[src/rtl/draw_arbiter_if.sv]
`default_nettype none
// ============================================================================
//  Module      : draw_arbiter_if
//  Description : Bundle of the draw requester bus and the VGA write port that
//                connect three sprite requesters to the draw arbiter.
//                  req        [2:0]   per-requester draw/erase request
//                  req_x      [23:0]  requester i base X in [8i+7:8i]
//                  req_y      [20:0]  requester i base Y in [7i+6:7i]
//                  req_colour [8:0]   requester i colour in [3i+2:3i]
//                  grant      [2:0]   one-hot owner of the VGA port
//                  done       [2:0]   one-cycle completion pulse to owner
//                  vga_x/vga_y/vga_colour/plot  VGA adapter write port
//                  busy               arbiter not idle
//                master : requester side (drives req*)
//                slave  : arbiter side (drives grant/done/vga*/plot/busy)
//  Revision    : 1.0  initial release
// ============================================================================
interface draw_arbiter_if;
  logic [2:0]  req;
  logic [23:0] req_x;
  logic [20:0] req_y;
  logic [8:0]  req_colour;
  logic [2:0]  grant;
  logic [2:0]  done;
  logic [7:0]  vga_x;
  logic [6:0]  vga_y;
  logic [2:0]  vga_colour;
  logic        plot;
  logic        busy;

  modport master (
    output req, req_x, req_y, req_colour,
    input  grant, done, vga_x, vga_y, vga_colour, plot, busy
  );

  modport slave (
    input  req, req_x, req_y, req_colour,
    output grant, done, vga_x, vga_y, vga_colour, plot, busy
  );
endinterface
`default_nettype wire

[src/rtl/draw_arbiter.sv]
`default_nettype none
// ============================================================================
//  Module      : draw_arbiter
//  Description : Round-robin arbiter that grants one of three requesters the
//                VGA write port and plots a SIZE x SIZE box for it, one pixel
//                per cycle in row-major order, then pulses done to the owner.
//  Ports       : clk    system clock (rising edge)
//                reset  synchronous active-high reset
//                bus    draw_arbiter_if.slave (requests in, VGA port out)
//  Parameters  : SIZE   box edge in pixels, 1..16
//  Revision    : 1.0  initial release
// ============================================================================
module draw_arbiter #(
  parameter int SIZE = 4
) (
  input  logic               clk,
  input  logic               reset,
  draw_arbiter_if.slave      bus
);

  // Counter width; at least one bit so SIZE=1 still has a legal vector.
  localparam int              CW     = (SIZE > 1) ? $clog2(SIZE) : 1;
  localparam logic [CW-1:0]   C_LAST = CW'(SIZE - 1);

  typedef enum logic [1:0] {
    S_IDLE = 2'd0,
    S_PLOT = 2'd1,
    S_DONE = 2'd2
  } state_t;

  state_t        state_q, state_d;
  logic [2:0]    grant_q, grant_d;
  logic [1:0]    last_grant_q, last_grant_d;
  logic [7:0]    base_x_q, base_x_d;
  logic [6:0]    base_y_q, base_y_d;
  logic [2:0]    colour_q, colour_d;
  logic [CW-1:0] cx_q, cx_d;
  logic [CW-1:0] cy_q, cy_d;

  // Round-robin selection result
  logic          sel_valid;
  logic [1:0]    sel_idx;
  logic [1:0]    cand;
  logic [7:0]    sel_x;
  logic [6:0]    sel_y;
  logic [2:0]    sel_colour;

  // --------------------------------------------------------------------------
  // Round-robin pick: search starts one past the previous owner and wraps
  // modulo 3, so the most recently served requester has lowest priority.
  // --------------------------------------------------------------------------
  always_comb begin : p_select
    sel_valid = 1'b0;
    sel_idx   = 2'd0;
    cand      = 2'd0;
    for (int k = 1; k <= 3; k++) begin
      cand = 2'((int'(last_grant_q) + k) % 3);
      if (!sel_valid && bus.req[cand]) begin
        sel_valid = 1'b1;
        sel_idx   = cand;
      end
    end
  end

  always_comb begin : p_operand_mux
    sel_x      = bus.req_x[7:0];
    sel_y      = bus.req_y[6:0];
    sel_colour = bus.req_colour[2:0];
    case (sel_idx)
      2'd1: begin
        sel_x      = bus.req_x[15:8];
        sel_y      = bus.req_y[13:7];
        sel_colour = bus.req_colour[5:3];
      end
      2'd2: begin
        sel_x      = bus.req_x[23:16];
        sel_y      = bus.req_y[20:14];
        sel_colour = bus.req_colour[8:6];
      end
      default: ;
    endcase
  end

  // --------------------------------------------------------------------------
  // Next-state logic. Request inputs are only looked at in S_IDLE; once a box
  // starts it runs to completion regardless of what the requesters do.
  // On the final pixel the counters are left at SIZE-1 so the VGA outputs
  // keep presenting the last plotted pixel until the next box starts.
  // --------------------------------------------------------------------------
  always_comb begin : p_next
    state_d      = state_q;
    grant_d      = grant_q;
    last_grant_d = last_grant_q;
    base_x_d     = base_x_q;
    base_y_d     = base_y_q;
    colour_d     = colour_q;
    cx_d         = cx_q;
    cy_d         = cy_q;

    case (state_q)
      S_IDLE: begin
        if (sel_valid) begin
          grant_d  = 3'b001 << sel_idx;
          base_x_d = sel_x;
          base_y_d = sel_y;
          colour_d = sel_colour;
          cx_d     = '0;
          cy_d     = '0;
          state_d  = S_PLOT;
        end
      end

      S_PLOT: begin
        if (cx_q == C_LAST) begin
          if (cy_q == C_LAST) begin
            state_d = S_DONE;
          end else begin
            cx_d = '0;
            cy_d = cy_q + CW'(1);
          end
        end else begin
          cx_d = cx_q + CW'(1);
        end
      end

      S_DONE: begin
        last_grant_d = grant_q[2] ? 2'd2 : (grant_q[1] ? 2'd1 : 2'd0);
        grant_d      = 3'b000;
        state_d      = S_IDLE;
      end

      default: begin
        state_d = S_IDLE;
        grant_d = 3'b000;
      end
    endcase
  end

  // --------------------------------------------------------------------------
  // State register. last_grant resets to 2 so requester 0 wins first.
  // --------------------------------------------------------------------------
  always_ff @(posedge clk) begin : p_state
    if (reset) begin
      state_q      <= S_IDLE;
      grant_q      <= 3'b000;
      last_grant_q <= 2'd2;
      base_x_q     <= 8'd0;
      base_y_q     <= 7'd0;
      colour_q     <= 3'd0;
      cx_q         <= '0;
      cy_q         <= '0;
    end else begin
      state_q      <= state_d;
      grant_q      <= grant_d;
      last_grant_q <= last_grant_d;
      base_x_q     <= base_x_d;
      base_y_q     <= base_y_d;
      colour_q     <= colour_d;
      cx_q         <= cx_d;
      cy_q         <= cy_d;
    end
  end

  // --------------------------------------------------------------------------
  // Outputs. Pixel coordinates wrap naturally in the 8/7-bit adders.
  // --------------------------------------------------------------------------
  assign bus.grant      = grant_q;
  assign bus.plot       = (state_q == S_PLOT);
  assign bus.done       = (state_q == S_DONE) ? grant_q : 3'b000;
  assign bus.busy       = (state_q != S_IDLE);
  assign bus.vga_x      = base_x_q + {{(8 - CW){1'b0}}, cx_q};
  assign bus.vga_y      = base_y_q + {{(7 - CW){1'b0}}, cy_q};
  assign bus.vga_colour = colour_q;

endmodule
`default_nettype wire

[src/flat_wrapper.sv]
// flat-port wrapper written by rule: the top's interface ports become plain ports
module draw_arbiter_flat 
#(
  parameter int SIZE = 4
)
  (clk, reset, bus_req, bus_req_x, bus_req_y, bus_req_colour, bus_grant, bus_done, bus_vga_x, bus_vga_y, bus_vga_colour, bus_plot, bus_busy);
  draw_arbiter_if bus_i ();
  input  logic clk;
  input  logic reset;
  input wire logic [$bits(bus_i.req)-1:0] bus_req;
  input wire logic [$bits(bus_i.req_x)-1:0] bus_req_x;
  input wire logic [$bits(bus_i.req_y)-1:0] bus_req_y;
  input wire logic [$bits(bus_i.req_colour)-1:0] bus_req_colour;
  output wire logic [$bits(bus_i.grant)-1:0] bus_grant;
  output wire logic [$bits(bus_i.done)-1:0] bus_done;
  output wire logic [$bits(bus_i.vga_x)-1:0] bus_vga_x;
  output wire logic [$bits(bus_i.vga_y)-1:0] bus_vga_y;
  output wire logic [$bits(bus_i.vga_colour)-1:0] bus_vga_colour;
  output wire logic [$bits(bus_i.plot)-1:0] bus_plot;
  output wire logic [$bits(bus_i.busy)-1:0] bus_busy;
  assign bus_i.req = bus_req;
  assign bus_i.req_x = bus_req_x;
  assign bus_i.req_y = bus_req_y;
  assign bus_i.req_colour = bus_req_colour;
  assign bus_grant = bus_i.grant;
  assign bus_done = bus_i.done;
  assign bus_vga_x = bus_i.vga_x;
  assign bus_vga_y = bus_i.vga_y;
  assign bus_vga_colour = bus_i.vga_colour;
  assign bus_plot = bus_i.plot;
  assign bus_busy = bus_i.busy;
  draw_arbiter #(.SIZE(SIZE)) u_core (.clk(clk), .reset(reset), .bus(bus_i));
endmodule
[config.mk]
export PLATFORM = ihp-sg13g2
export DESIGN_NAME = draw_arbiter_flat
export DESIGN_NICKNAME = d
export VERILOG_FILES = /design/src/rtl/draw_arbiter_if.sv /design/src/rtl/draw_arbiter.sv /design/src/flat_wrapper.sv
export SDC_FILE = /design/constraint.sdc
export NUM_CORES = 1
export LEC_CHECK = 0
export BUFFER_PORTS_ARGS = -buffer_cell sg13g2_buf_2
export CORE_MARGIN = 20
export CORE_UTILIZATION = 46
export CTS_BUF_LIST = sg13g2_buf_16
export CTS_CLUSTER_DIAMETER = 80
export DETAILED_ROUTE_END_ITERATION = 16
export PLACE_DENSITY = 0.83
export SLEW_MARGIN = 0
export SYNTH_ARGS = -nofsm -noshare
export SYNTH_HDL_FRONTEND = slang
export SYNTH_SLANG_ARGS = --single-unit
[constraint.sdc]
create_clock -name clk -period 1.1 [get_ports clk]
set_input_delay 0.22 -clock clk [delete_from_list [all_inputs] [get_ports clk]]
set_output_delay 0.22 -clock clk [all_outputs]
set_load 0.1 [all_outputs]
### Word level (Yosys, flattened, before mapping)

Cells that the tools add are included.

| storage, ports and cells | value |
|---|---|
| logic and storage cells | 77 |
| flip-flop bits (word level) | 29 |
| input port bits | 59 |

| operators by class | value |
|---|---|
| add/sub/neg operators | 7 |
| reduce and logical (&&, ||, !) cells | 12 |
| shift-type cells | 1 |
| $lt $le $gt $ge | 3 |
| multiplexer cells | 31 |
| bitwise operators | 1 |
| eq/ne operators | 11 |
| divide/modulo/power cells | 3 |

Operators with widths:

| cell | number |
|---|---|
| 32-bit by 3-bit remainder unit with 32-bit output, second input constant | 3 |
| 2-bit two-way mux | 12 |
| 8-bit one-hot mux with 2 select lines | 1 |
| 7-bit one-hot mux with 2 select lines | 1 |
| 2-bit one-hot mux with 2 select lines | 3 |
| 3-bit one-hot mux with 2 select lines | 2 |
| 2-bit by 3-bit < comparator with 1-bit output, second input constant | 3 |
| 8-bit by 2-bit adder with 8-bit output | 1 |
| 2-bit == test, second input constant | 4 |
| 7-bit by 2-bit adder with 7-bit output | 1 |
| 1-bit two-way mux | 7 |
| 2-bit by 2-bit adder with 3-bit output, second input constant | 2 |
| 1-bit binary-select mux with 2-bit select | 3 |
| 3-bit two-way mux | 2 |
| 2-bit by 1-bit inequality test with 1-bit output, second input constant | 3 |
| 3-bit AND reduction | 2 |
| 2-bit by 1-bit adder with 2-bit output, second input constant | 2 |
| 2-bit by 1-bit == test with 1-bit output, second input constant | 2 |
| 2-bit AND reduction | 2 |
| 4-bit AND reduction | 1 |
| 2-bit nonzero test | 2 |
| 2-bit by 1-bit adder with 3-bit output, second input constant | 1 |
| 3-bit inequality test, second input constant | 1 |
| 1-bit by 2-bit left shift with 3-bit output, first input constant | 1 |
| other kinds (5) | 7 |

### Logic depth before layout (Yosys ltp)

Gate-level depths: netlist of run 1.

| depth | value |
|---|---|
| depth in word-level cells | 14 |
| gate-level depth with buffers | 7 |
| mapped depth without buffers | 5 |

### Worst setup path after synthesis of run 1

OpenSTA, ideal clock, no wires.

| timing path | value |
|---|---|
| path type | register to output |
| start | register u_core.cy_q[0] |
| end | output port bus_vga_y[6] |
| cell stages (with the launch flop) | 7 |
| data arrival time | 1,375 ps |
| setup slack | -495 ps |
| path buffers | 1 |
| required time | 880 ps |
| cell sequence | dfrbpq_1 -> buf_8 -> nand2_2 -> o21ai_1 -> and3_2 -> nand3_1 -> xnor2_1 |

| between the ends | value |
|---|---|
| longest elaborated chain between the ends | 1 |

Ends and longest elaborated chain:

| element | line | source |
|---|---|---|
| from (decl) | draw_arbiter.sv:38 | `logic [CW-1:0] cy_q, cy_d;` |
| from (signal assigned) | draw_arbiter.sv:160 | `cy_q <= cy_d;` |
| 7-bit by 2-bit adder with 7-bit output | draw_arbiter.sv:172 | `assign bus.vga_y = base_y_q + {{(7 - CW){1'b0}}, cy_q};` |
| to (decl) | flat_wrapper.sv:17 | `output wire logic [$bits(bus_i.vga_y)-1:0] bus_vga_y;` |

No other way between the ends.

### Final worst setup path of run 1

| timing path | value |
|---|---|
| start | register u_core.cy_q[1] |
| end | output port bus_vga_y[6] |

The elaborated chain is that of the path after synthesis.

==> results of run 1 <==
power breakdown:
group	internal (mW)	switching [mW]	total [mW]
Clock	1.20	0.409	1.61
Combinational	0.335	0.459	0.795
Sequential	1.51	0.0347	1.55
final cells by class:
type | instances | share of cell area (%)
multi-input cells | 182 | 31.8
repair buffers | 140 | 29.8
flip-flops and latches | 29 | 24.7
clock buffers | 9 | 7.01
tie cells | 29 | 3.61
inverters | 26 | 2.46
clock inverters | 7 | 0.654
worst min path at each step:
stage | end | slack, ns | cells after the start
floorplan | u_core.last_grant_q[0] | 0.29 | 2
global placement | u_core.last_grant_q[0] | 0.31 | 2
detailed placement | u_core.last_grant_q[0] | 0.32 | 2
CTS | u_core.cy_q[1] | 0.23 | 2
global route | u_core.cy_q[1] | 0.24 | 2
finish | u_core.cy_q[1] | 0.23 | 2
sequential cells by signal, summed over array words and instances (netlist names):
| name | flops |
|---|---|
| u_core.base_x_q | 8 |
| u_core.base_y_q | 7 |
| u_core.bus.grant | 3 |
| u_core.bus.vga_colour | 3 |
| u_core.cx_q | 2 |
| u_core.cy_q | 2 |
| u_core.last_grant_q | 2 |
| u_core.state_q | 2 |
through the flow:
stage | worst slack, ns | setup TNS [ns] | utilization [%]
after floorplan | -0.472 | -4.03 | -
after global placement | -0.0553 | -0.945 | 71.0
after detailed placement | -0.104 | -1.69 | 71.0
after CTS | -0.258 | -2.11 | 78.5
after global routing | -0.326 | -3.70 | 79.3
final | -0.246 | -2.17 | 79.3
critical path: stages, from the launching register on:
cell and delay [ns]:
dfrbpq_2 0.19, nor2_1 0.04, o21ai_1 0.12, and3_2 0.18, nand3_1 0.10, xnor2_1 0.19
buf_16 0.14
cells by family (layout without fill, tap and decap cells):
family | after synthesis | count (layout)
multiplexers | 1 | 1
AO/OA/AOI/OAI | 73 | 73
other | 1 | 29
flip-flops | 29 | 29
AND/OR/NAND/NOR | 91 | 91
XOR/XNOR | 17 | 17
buffers and inverters | 41 | 182
metal layers:
metal | share of wire (%) | GRT usage (%) | vias up
Metal5 | 0 | 0 | -
Metal4 | 5.6 | 0.318 | 0
Metal3 | 38 | 11.9 | 80
Metal2 | 56 | 21.9 | 949
Metal1 | - | - | 1179
timing repair:
action                                  in CTS  in global routing
resized for setup                           16                 19
endpoints found under the setup margin      26                 36
hold buffers                                 0                  0
setup buffers                                5                  5
pin swaps                                   16                 30
layout by cell type, fill, tap and decap left out, types with 5 or more instances in the layout:
cell type | synthesis | routed
nor2_1 | 26 | 24
nand3_1 | 6 | 6
nand2_1 | 29 | 26
dfrbpq_2 | 0 | 9
a22oi_1 | 21 | 21
xor2_1 | 8 | 8
dfrbpq_1 | 29 | 20
a21o_1 | 21 | 20
buf_4 | 4 | 5
o21ai_1 | 21 | 21
buf_8 | 4 | 7
inv_1 | 25 | 32
tiehi | 1 | 29
buf_16 | 1 | 20
buf_2 | 1 | 81
buf_1 | 5 | 36
xnor2_1 | 9 | 9
a21oi_1 | 8 | 6
==> results by group, run 1 <==
Drt
  • Vias: 2208
  • Total routed wire length on the Metal2 layer: 5490 um
  • DRC violations left: 0
  • Wire length on Metal4: 549 um
  • Antenna-violating nets left: 0
  • Metal3 wire length: 3700 um
  • Initial DRC Count: 165
  • Sum of routed wire length over all layers: 9740 um
  • Wirelength per Cell: 23.1 um
  • Via density per instance: 5.23
  • Number of detailed-routing iterations run before antenna repair: 4

Global routing
  • Grt ovf: 0
  • Pin count of the biggest net entering global routing: 9
  • Initial antenna violation count: 0
  • Number of global-route vias before repair: 2236
  • Aggregate global-route resource usage: 8.21%
  • Wire length of the first global-routing pass: 14900 um

Setup path
  • End point of the critical path: bus_vga_y[6]
  • Crit path capture type: output pin
  • Type of the worst setup path: reg2out
  • R2r worst-path depth: 7
  • RR Startpoint: u_core.last_grant_q[1]
  • Slack of the worst reg-to-reg path: -0.02 ns
  • Crit path arrival time: 1.13 ns
  • Timing startpoint of the critical path: u_core.cy_q[1]
  • Crit path launch type: flop
  • Maximum fanout along the worst path: 3
  • Destination of the worst register-to-register timing path: u_core.base_x_q[4]
  • Required arrival time at the worst endpoint: 0.88 ns

Finish
  • Number of fill cells: 290
  • Post-Layout Cell Count: 422
  • Post-synthesis to final-layout area growth: 61.0%
  • Total inserted antenna cells: 0
  • Nets: 476
  • FF+latch area: 0.00144 mm^2
  • Total area of multi-input combinational cells: 0.00185 mm^2
  • Post-Layout Inst Area: 0.00582 mm^2
  • Fraction of layout instances using a drive strength above 1: 33.4%

Logic synthesis
  • Seq cells post-synth: 29
  • Synthesis Warnings: 1
  • Top cell type's share of synthesized area: 39.3%
  • Netlist cell types: 32
  • Largest family of logic cells by synthesized area: compound AO/OA/AOI/OAI gates
  • Share of the synthesized netlist area taken by xor and xnor gates: 6.82%
  • Area fraction in and, or, nand and nor cells after synthesis: 20.7%
  • Top cell type by total area after synthesis: dfrbpq_1
  • Post-synth top flop: dfrbpq_1
  • Dominant cells by area after synthesis: dfrbpq_1, a21o_1, a22oi_1, nand2_1, o21ai_1
  • Combined area of all synthesized cells: 0.00362 mm^2
  • Sequential element share of the synthesized area: 39.3%
  • Cells after Synth: 253
  • Proportion of synthesized area in mux cells: 0.552%
  • Compound-Gate Fraction of Synth Area: 21.7%
  • Post-Syn Area per Cell: 14.3 um^2
  • Top cell types by occurrence after synthesis: dfrbpq_1, nand2_1, nor2_1

Timing
  • Final max-slew violation count: 0
  • Number of max-fanout violations in the final report: 0
  • Remaining max-slew budget at the tightest pin: 91.0%
  • Final hold violation count: 0
  • Period Utilization, post-route: 122%
  • # setup viols final: 17
  • Final setup skew: 0.00364 ns
  • Shortest clock period the worst path allows after layout: 1.35 ns
  • Least-Margin Pin Slew: 0.225 ns
  • Post-route worst setup slack: -0.246 ns
  • RSZ-0062 raised after global routing: true
  • WHS: 0.229 ns
  • Upper clock frequency limit: 743 MHz

Flow run
  • Reported max-cap violation count: 0

Place
  • Placed inst area: 0.00521 mm^2
  • Gp weighted congestion: 0.552
  • Quantity of I/O buffers inserted on ports: 84
  • Number of instances in the placed design: 403
  • DPL Wire Length: 7500 um

Clock tree
  • TritonCTS sink count: 29
  • TritonCTS clock tree: done
  • H-tree lvl count: 3
  • Clock transition at the registers of the reported paths: 0.02 ns
  • Buffers from clock root to sink, at most: 2
  • Number of buffers added by the clock tree synthesis step: 9
  • Clock latency on the worst-skew pair: 0.16 ns
  • CTS root buffer: buf_16

Pwr
  • Static power due to leakage: 157 nW
  • Power after layout: 3.95 mW
  • Worst ir drop on vdd: 13.2 mV
  • Power per standard cell area: 679 mW/mm^2

Worst hold path
  • Launch instance of the worst min-delay path: reset
  • Hold Crit Class: in2reg

Floorplan
  • Area inside the core boundary: 0.00734 mm^2
  • Top-level port count: 85
  • Tap Count: 0
  • Initial core utilization: 49.3%
  • Site row count: 22
  • Vertical extent of the die: 129 um
  • Die extent in x: 129 um
  • Die area: 0.0166 mm^2

Outcome
  • Failing checks: setup timing
  • Result of the run: finished, violations left
No activity file was read; power rests on OpenSTA's default activity.
==> run 2, diff against run 1 <==
--- a/config.mk
+++ b/config.mk
@@ -5,12 +5,12 @@
 export SDC_FILE = /design/constraint.sdc
 export NUM_CORES = 1
 export LEC_CHECK = 0
-export BUFFER_PORTS_ARGS = -buffer_cell sg13g2_buf_2
 export CORE_MARGIN = 20
-export CORE_UTILIZATION = 46
+export CORE_UTILIZATION = 57
 export CTS_BUF_LIST = sg13g2_buf_16
 export CTS_CLUSTER_DIAMETER = 80
 export DETAILED_ROUTE_END_ITERATION = 16
+export DONT_BUFFER_PORTS = 1
 export PLACE_DENSITY = 0.83
 export SLEW_MARGIN = 0
 export SYNTH_ARGS = -nofsm -noshare
==> run 2 against run 1 <==
The run still ends with setup timing unresolved. Final cell count fell by 13%. Clock skew rose by 0.00056 ns. Global-route usage rose by 4.2 points. Core utilization rose by 8.8 points. Critical path type unchanged.
==> results by group, run 2 (synthesis results as in run 1) <==
Outcome
  • Result of the run: finished, violations left (unchanged)
  • Failing checks: setup timing (unchanged)

Global routing
  • Grt ovf: 0 (unchanged)
  • Wire length of the first global-routing pass: 18400 um (was 14900 um)
  • Initial antenna violation count: 0 (unchanged)
  • Aggregate global-route resource usage: 12.4% (was 8.21%)
  • Number of global-route vias before repair: 2368 (was 2236)
  • Pin count of the biggest net entering global routing: 12 (was 9)

Setup path
  • Slack of the worst reg-to-reg path: -0.16 ns (was -0.02 ns)
  • Cell type of the slowest stage on the worst timing path: and3_2 (was dfrbpq_2)
  • Number of buffers and inverters on the critical path: 1 (unchanged)
  • Destination of the worst register-to-register timing path: u_core.base_x_q[6] (was u_core.base_x_q[4])
  • Crit path launch type: flop (unchanged)
  • Type of the worst setup path: reg2out (unchanged)
  • Maximum cell stage delay along the critical path: 0.22 ns (was 0.19 ns)
  • Kind of cell with the highest combined delay on the critical path: simple AND/OR/NAND/NOR gates (unchanged)
  • Required arrival time at the worst endpoint: 0.88 ns (about the same)
  • Maximum fanout along the worst path: 3 (unchanged)
  • RR Startpoint: u_core.last_grant_q[0] (was u_core.last_grant_q[1])
  • R2r worst-path depth: 7 (unchanged)
  • Crit path arrival time: 1.22 ns (was 1.13 ns)
  • Crit-path cells: nor2_2, o21ai_1, and3_2, nand3_1, xnor2_1, buf_8 (was nor2_1, o21ai_1, and3_2, nand3_1, xnor2_1, buf_16)
  • Crit path capture type: output pin (unchanged)

Clock tree
  • H-tree lvl count: 3 (unchanged)
  • Number of buffers added by the clock tree synthesis step: 9 (unchanged)
  • Clock transition at the registers of the reported paths: 0.02 ns (about the same)
  • TritonCTS clock tree: done (unchanged)
  • Buffers from clock root to sink, at most: 2 (unchanged)
  • CTS root buffer: buf_16 (unchanged)
  • Clock latency on the worst-skew pair: 0.16 ns (about the same)
  • TritonCTS sink count: 29 (unchanged)

Finish
  • Max FFs per register: 8 (unchanged)
  • Register ranked first by flip-flop count: u_core.base_x_q (unchanged)
  • Nets: 420 (was 476)
  • Post-synthesis to final-layout area growth: 45.8% (was 61.0%)
  • Most frequent cells in the layout: buf_1, inv_1, tiehi, nand2_1, buf_8 (was buf_2, buf_1, inv_1, tiehi, nand2_1)
  • Leading registers by flop count: u_core.base_x_q: 8 flops, u_core.base_y_q: 7 flops (unchanged)
  • Fraction of layout instances using a drive strength above 1: 26.5% (was 33.4%)
  • Most common cell after layout, fill and taps aside: buf_1 (was buf_2)
  • Total inserted antenna cells: 0 (unchanged)
  • Post-Layout Cell Count: 366 (was 422)

Pwr
  • Worst ir drop on vdd: 11.5 mV (was 13.2 mV)
  • Static power due to leakage: 112 nW (was 157 nW)
  • Power per standard cell area: 754 mW/mm^2 (was 679 mW/mm^2)

Place
  • Setup Slack @ Placement: -0.0454 ns (was -0.104 ns)
  • Number of instances in the placed design: 326 (was 403)
  • DPL Wire Length: 6900 um (was 7500 um)
  • Gp weighted congestion: 0.562 (was 0.552)
  • Quantity of I/O buffers inserted on ports: 0 (was 84)

Timing
  • Final setup skew: 0.00421 ns (was 0.00364 ns)
  • Upper clock frequency limit: 697 MHz (was 743 MHz)
  • Shortest clock period the worst path allows after layout: 1.44 ns (was 1.35 ns)
  • RSZ-0062 raised after global routing: true (unchanged)
  • Least-Margin Pin Slew: 0.229 ns (was 0.225 ns)
  • Post-route worst setup slack: -0.335 ns (was -0.246 ns)
  • Final max-slew violation count: 0 (unchanged)
  • Remaining max-slew budget at the tightest pin: 90.9% (was 91.0%)
  • Number of max-fanout violations in the final report: 0 (unchanged)
  • # setup viols final: 32 (was 17)
  • Final hold violation count: 0 (unchanged)
  • Period Utilization, post-route: 130% (was 122%)

Floorplan
  • Die area: 0.0143 mm^2 (was 0.0166 mm^2)
  • Top-level port count: 85 (unchanged)
  • Tap Count: 0 (unchanged)
  • Area inside the core boundary: 0.00599 mm^2 (was 0.00734 mm^2)
  • Site row count: 20 (was 22)
  • Die extent in x: 120 um (was 129 um)
  • Initial core utilization: 60.4% (was 49.3%)
  • Vertical extent of the die: 120 um (was 129 um)

Drt
  • Total routed wire length on the Metal2 layer: 6020 um (was 5490 um)
  • Antenna-violating nets left: 0 (unchanged)
  • Metal3 wire length: 5330 um (was 3700 um)
  • Wirelength per Cell: 39.2 um (was 23.1 um)
  • DRC violations left: 0 (unchanged)
  • Wire length on Metal4: 2990 um (was 549 um)
  • Number of detailed-routing iterations run before antenna repair: 4 (unchanged)
  • Vias: 2668 (was 2208)
  • Initial DRC Count: 370 (was 165)
  • Via density per instance: 7.29 (was 5.23)
  • Sum of routed wire length over all layers: 14400 um (was 9740 um)

Worst hold path
  • Worst hold path stage count: 1 (was 2)
  • Hold Path End: u_core.bus.grant[0] (was u_core.cy_q[1])
  • Hold Crit Class: in2reg (unchanged)
  • Launch instance of the worst min-delay path: reset (unchanged)

Flow run
  • Reported max-cap violation count: 0 (unchanged)
-- run 2: changes by cell type in the layout (fill, tap and decap cells not counted), moves of 4 or more --
cell    previous run  this run
buf_4              5         9
buf_8              7        23
nor2_1            24        16
buf_2             81        14
nor2_2             3        11
buf_16            20        11
-- run 2: area by class of cell --
type	instances	area [um^2]
Clock buffer	9	408
Clock inverter	7	38.1
Multi-Input combinational cell	182	1880
Sequential cell	29	1440
Tie cell	29	210
Fill cell	147	711
Timing Repair Buffer	84	1150
Inverter	26	143
-- run 2: worst max-delay path by stage --
stage / depth (start not counted) / endpoint / start
2_1_floorplan: 6 / bus_vga_y[6] / u_core.cy_q[0]
3_3_place_gp: 6 / bus_vga_y[6] / u_core.base_y_q[0]
3_5_place_dp: 6 / bus_vga_x[5] / u_core.base_x_q[1]
4_1_cts: 6 / bus_vga_y[6] / u_core.cy_q[0]
5_1_grt: 7 / bus_vga_x[5] / u_core.base_x_q[1]
6_report: 6 / bus_vga_y[6] / u_core.base_y_q[1]
-- run 2: routing by layer --
layer | vias up | track usage [%] | part of all wire [%]
Metal1 | 1063 | - | -
Metal3 | 335 | 15.5 | 37
Metal4 | 6 | 4.25 | 21
Metal2 | 1264 | 32.6 | 42
Metal5 | - | 0 | 0.13
-- run 2: where the power goes --
| part | total, mW | switching, mW | internal, mW |
|---|---|---|---|
| sequential | 1.55 | 0.0428 | 1.51 |
| clock | 1.69 | 0.484 | 1.21 |
| combinational | 0.732 | 0.485 | 0.247 |
-- run 2: metrics by stage --
| step | setup TNS (ns) | utilization (%) | area [um^2] | total power, mW | hold slack (ns) |
|---|---|---|---|---|---|
| after floorplan | -4.03 | - | 3850 | 1.99 | 0.288 |
| after global placement | 0 | 73.9 | 4420 | 2.15 | 0.284 |
| after detailed placement | -0.419 | 73.9 | 4420 | 2.16 | 0.284 |
| after CTS | -2.14 | 84.6 | 5070 | 3.86 | 0.113 |
| after global routing | -5.55 | 88.1 | 5280 | 4.05 | 0.106 |
| final | -4.21 | 88.1 | 5280 | 3.98 | 0.113 |
-- run 2: repair_timing --
item	4_1_cts	5_1_grt
resized for setup	20	29
pin swaps	17	25
setup buffers	13	21
hold buffers	0	0
setup endpoints to repair	35	37
==> run 3, diff against run 2 <==
--- a/config.mk
+++ b/config.mk
@@ -6,12 +6,12 @@
 export NUM_CORES = 1
 export LEC_CHECK = 0
 export CORE_MARGIN = 20
-export CORE_UTILIZATION = 57
+export CORE_UTILIZATION = 50
 export CTS_BUF_LIST = sg13g2_buf_16
 export CTS_CLUSTER_DIAMETER = 80
 export DETAILED_ROUTE_END_ITERATION = 16
 export DONT_BUFFER_PORTS = 1
-export PLACE_DENSITY = 0.83
+export PLACE_DENSITY = 0.67
 export SLEW_MARGIN = 0
 export SYNTH_ARGS = -nofsm -noshare
 export SYNTH_HDL_FRONTEND = slang
==> constraint.sdc (replaced) <==
create_clock -name clk -period 1.6 [get_ports clk]
set_input_delay 0.32 -clock clk [delete_from_list [all_inputs] [get_ports clk]]
set_output_delay 0.32 -clock clk [all_outputs]
set_load 0.1 [all_outputs]
==> run 3 against run 2 <==
The flow now finishes without violations. Critical path depth is the same. Sequential share of layout area increased by 5.0 points. Worst setup slack better by 0.41 ns. Routed wire length fell by 45%. Clock skew shrank 0.0024 ns. Design area shrank 17%. Die area rose by 9.2%. Non-clock buffer count fell by 45. Core utilization shrank 23 points. Sequential power shrank 30%.
==> results by group, run 3 (synthesis results as in run 1) <==
Worst hold path
  • Worst hold path stage count: 1 (unchanged)
  • Hold Crit Class: in2reg (unchanged)

Finish
  • Number of fill cells: 362 (was 147)
  • Fraction of layout instances using a drive strength above 1: 10.7% (was 26.5%)
  • Register ranked first by flip-flop count: u_core.base_x_q (unchanged)
  • Post-Layout Inst Area: 0.00439 mm^2 (was 0.00528 mm^2)
  • Nets: 375 (was 420)
  • Most frequent cells in the layout: nand2_1, dfrbpq_1, tiehi, inv_1, nor2_1 (was buf_1, inv_1, tiehi, nand2_1, buf_8)
  • Max FFs per register: 8 (unchanged)
  • Total inserted antenna cells: 0 (unchanged)
  • Leading registers by flop count: u_core.base_x_q: 8 flops, u_core.base_y_q: 7 flops (unchanged)
  • Fin util: 65.5% (was 88.1%)
  • Post-synthesis to final-layout area growth: 21.5% (was 45.8%)

Clock tree
  • CTS root buffer: buf_16 (unchanged)
  • Buffers from clock root to sink, at most: 2 (unchanged)
  • Setup repair bufs after CTS: 1 (was 13)
  • H-tree lvl count: 3 (unchanged)
  • Number of buffers added by the clock tree synthesis step: 9 (unchanged)
  • CTS resizes: 0 (was 20)
  • TritonCTS clock tree: done (unchanged)
  • Clock transition at the registers of the reported paths: 0.02 ns (about the same)
  • Number of buffers inserted by hold repair at cts: 0 (unchanged)
  • Clock latency on the worst-skew pair: 0.16 ns (about the same)
  • TritonCTS sink count: 29 (unchanged)

Timing
  • Period Utilization, post-route: 95.2%
  • RSZ-0062 raised after global routing: false (was true)
  • Final setup skew: 0.00180 ns (was 0.00421 ns)
  • Post-route worst setup slack: 0.0770 ns (was -0.335 ns)
  • Least-Margin Pin Slew: 0.462 ns (was 0.229 ns)
  • Final max-slew violation count: 0 (unchanged)
  • Number of max-fanout violations in the final report: 0 (unchanged)
  • # setup viols final: 0 (was 32)
  • Final hold violation count: 0 (unchanged)
  • WHS: 0.217 ns (was 0.113 ns)
  • Remaining max-slew budget at the tightest pin: 81.6% (was 90.9%)
  • Upper clock frequency limit: 657 MHz
  • Shortest clock period the worst path allows after layout: 1.52 ns

Place
  • Quantity of I/O buffers inserted on ports: 0 (unchanged)
  • Placed inst area: 0.00396 mm^2 (was 0.00442 mm^2)
  • DPL Wire Length: 6530 um (was 6900 um)
  • Setup Slack @ Placement: 0.169 ns (was -0.0454 ns)
  • Gp weighted congestion: 0.528 (was 0.562)

Flow run
  • Reported max-cap violation count: 0 (unchanged)

Pwr
  • Power per standard cell area: 574 mW/mm^2 (was 754 mW/mm^2)
  • Static power due to leakage: 169 nW (was 112 nW)
  • Worst ir drop on vdd: 3.37 mV (was 11.5 mV)

Floorplan
  • Tap Count: 0 (unchanged)
  • Die area: 0.0156 mm^2 (was 0.0143 mm^2)
  • Top-level port count: 85 (unchanged)
  • Vertical extent of the die: 125 um (was 120 um)
  • Initial core utilization: 54.0% (was 60.4%)
  • Site row count: 21 (was 20)
  • Die extent in x: 125 um (was 120 um)
  • Area inside the core boundary: 0.00671 mm^2 (was 0.00599 mm^2)

Drt
  • Vias: 1728 (was 2668)
  • Sum of routed wire length over all layers: 7870 um (was 14400 um)
  • Via density per instance: 5.45 (was 7.29)
  • DRC violations left: 0 (unchanged)
  • DR top layer: Metal4 (was Metal5)
  • Wirelength per Cell: 24.8 um (was 39.2 um)
  • Initial DRC Count: 130 (was 370)
  • Wire length on Metal4: 99 um (was 2990 um)
  • Antenna-violating nets left: 0 (unchanged)
  • Total routed wire length on the Metal2 layer: 4740 um (was 6020 um)
  • Number of detailed-routing iterations run before antenna repair: 4 (unchanged)
  • Metal3 wire length: 3030 um (was 5330 um)

Setup path
  • Type of the worst setup path: reg2out (unchanged)
  • Cell type of the slowest stage on the worst timing path: dfrbpq_1 (was and3_2)
  • Kind of cell with the highest combined delay on the critical path: simple AND/OR/NAND/NOR gates (unchanged)
  • Required arrival time at the worst endpoint: 1.28 ns (was 0.88 ns)
  • Crit-path cells: nand2_2, o21ai_1, and3_2, nand3_1, xnor2_1, buf_8 (was nor2_2, o21ai_1, and3_2, nand3_1, xnor2_1, buf_8)
  • Slack of the worst reg-to-reg path: 0.37 ns (was -0.16 ns)
  • Number of buffers and inverters on the critical path: 1 (unchanged)
  • Crit path capture type: output pin (unchanged)
  • Crit path launch type: flop (unchanged)
  • Maximum fanout along the worst path: 8 (was 3)
  • R2r worst-path depth: 7 (unchanged)
  • Logic depth of the worst path, buffers included: 6 (unchanged)
  • Crit path arrival time: 1.20 ns (was 1.22 ns)
  • Maximum cell stage delay along the critical path: 0.26 ns (was 0.22 ns)

Global routing
  • Number of global-route vias before repair: 1766 (was 2368)
  • Grt ovf: 0 (unchanged)
  • Wire length of the first global-routing pass: 12100 um (was 18400 um)
  • Pin count of the biggest net entering global routing: 12 (unchanged)
  • Initial antenna violation count: 0 (unchanged)
  • Aggregate global-route resource usage: 7.08% (was 12.4%)

Outcome
  • Result of the run: complete, no violations (was finished, violations left)
==> run 3: metal layers <==
metal / vias up / track usage, %
Metal1: 969 / -
Metal2: 745 / 20.0
Metal3: 14 / 9.64
Metal5: - / 0
Metal4: 0 / 0
==> run 3: area by class of cell <==
cell class,instances,area [um^2],share of cell area (%)
clock buffer,9,408,9.29
clock inverter,3,16.3,0.372
inverter,26,143,3.26
multi-input combinational,182,1810,41.1
sequential,29,1420,32.3
tie,29,210,4.79
timing repair buffer,39,388,8.84
==> run 3: worst register-to-register path: cells and delay by family, from the launching register on <==
kind | cells | stage delay, ns
simple gates | 2 | 0.15
flops | 1 | 0.23
buf+inv | 2 | 0.35
compound gates | 3 | 0.39
==> run 3: worst paths after layout <==
kind                                  to                   start
hold reg to reg   u_core.last_grant_q[0]  u_core.last_grant_q[0]
setup reg to reg      u_core.base_y_q[1]  u_core.last_grant_q[1]
hold / removal         u_core.state_q[0]                   reset
setup / recovery            bus_vga_y[6]          u_core.cy_q[0]
==> run 3: through the flow <==
| step | setup TNS (ns) | instances | power [mW] |
|---|---|---|---|
| floorplan | -0.116 | 281 | 1.37 |
| global route | 0 | 317 | 2.59 |
| finish | 0 | 317 | 2.52 |
| global placement | 0 | 304 | 1.43 |
| detailed placement | 0 | 304 | 1.43 |
| CTS | 0 | 317 | 2.53 |
==> run 3: report_power, final <==
group	internal (mW)	switching, mW
clock network	0.820	0.276
logic	0.0960	0.244
registers	1.04	0.0473
total	1.95	0.568
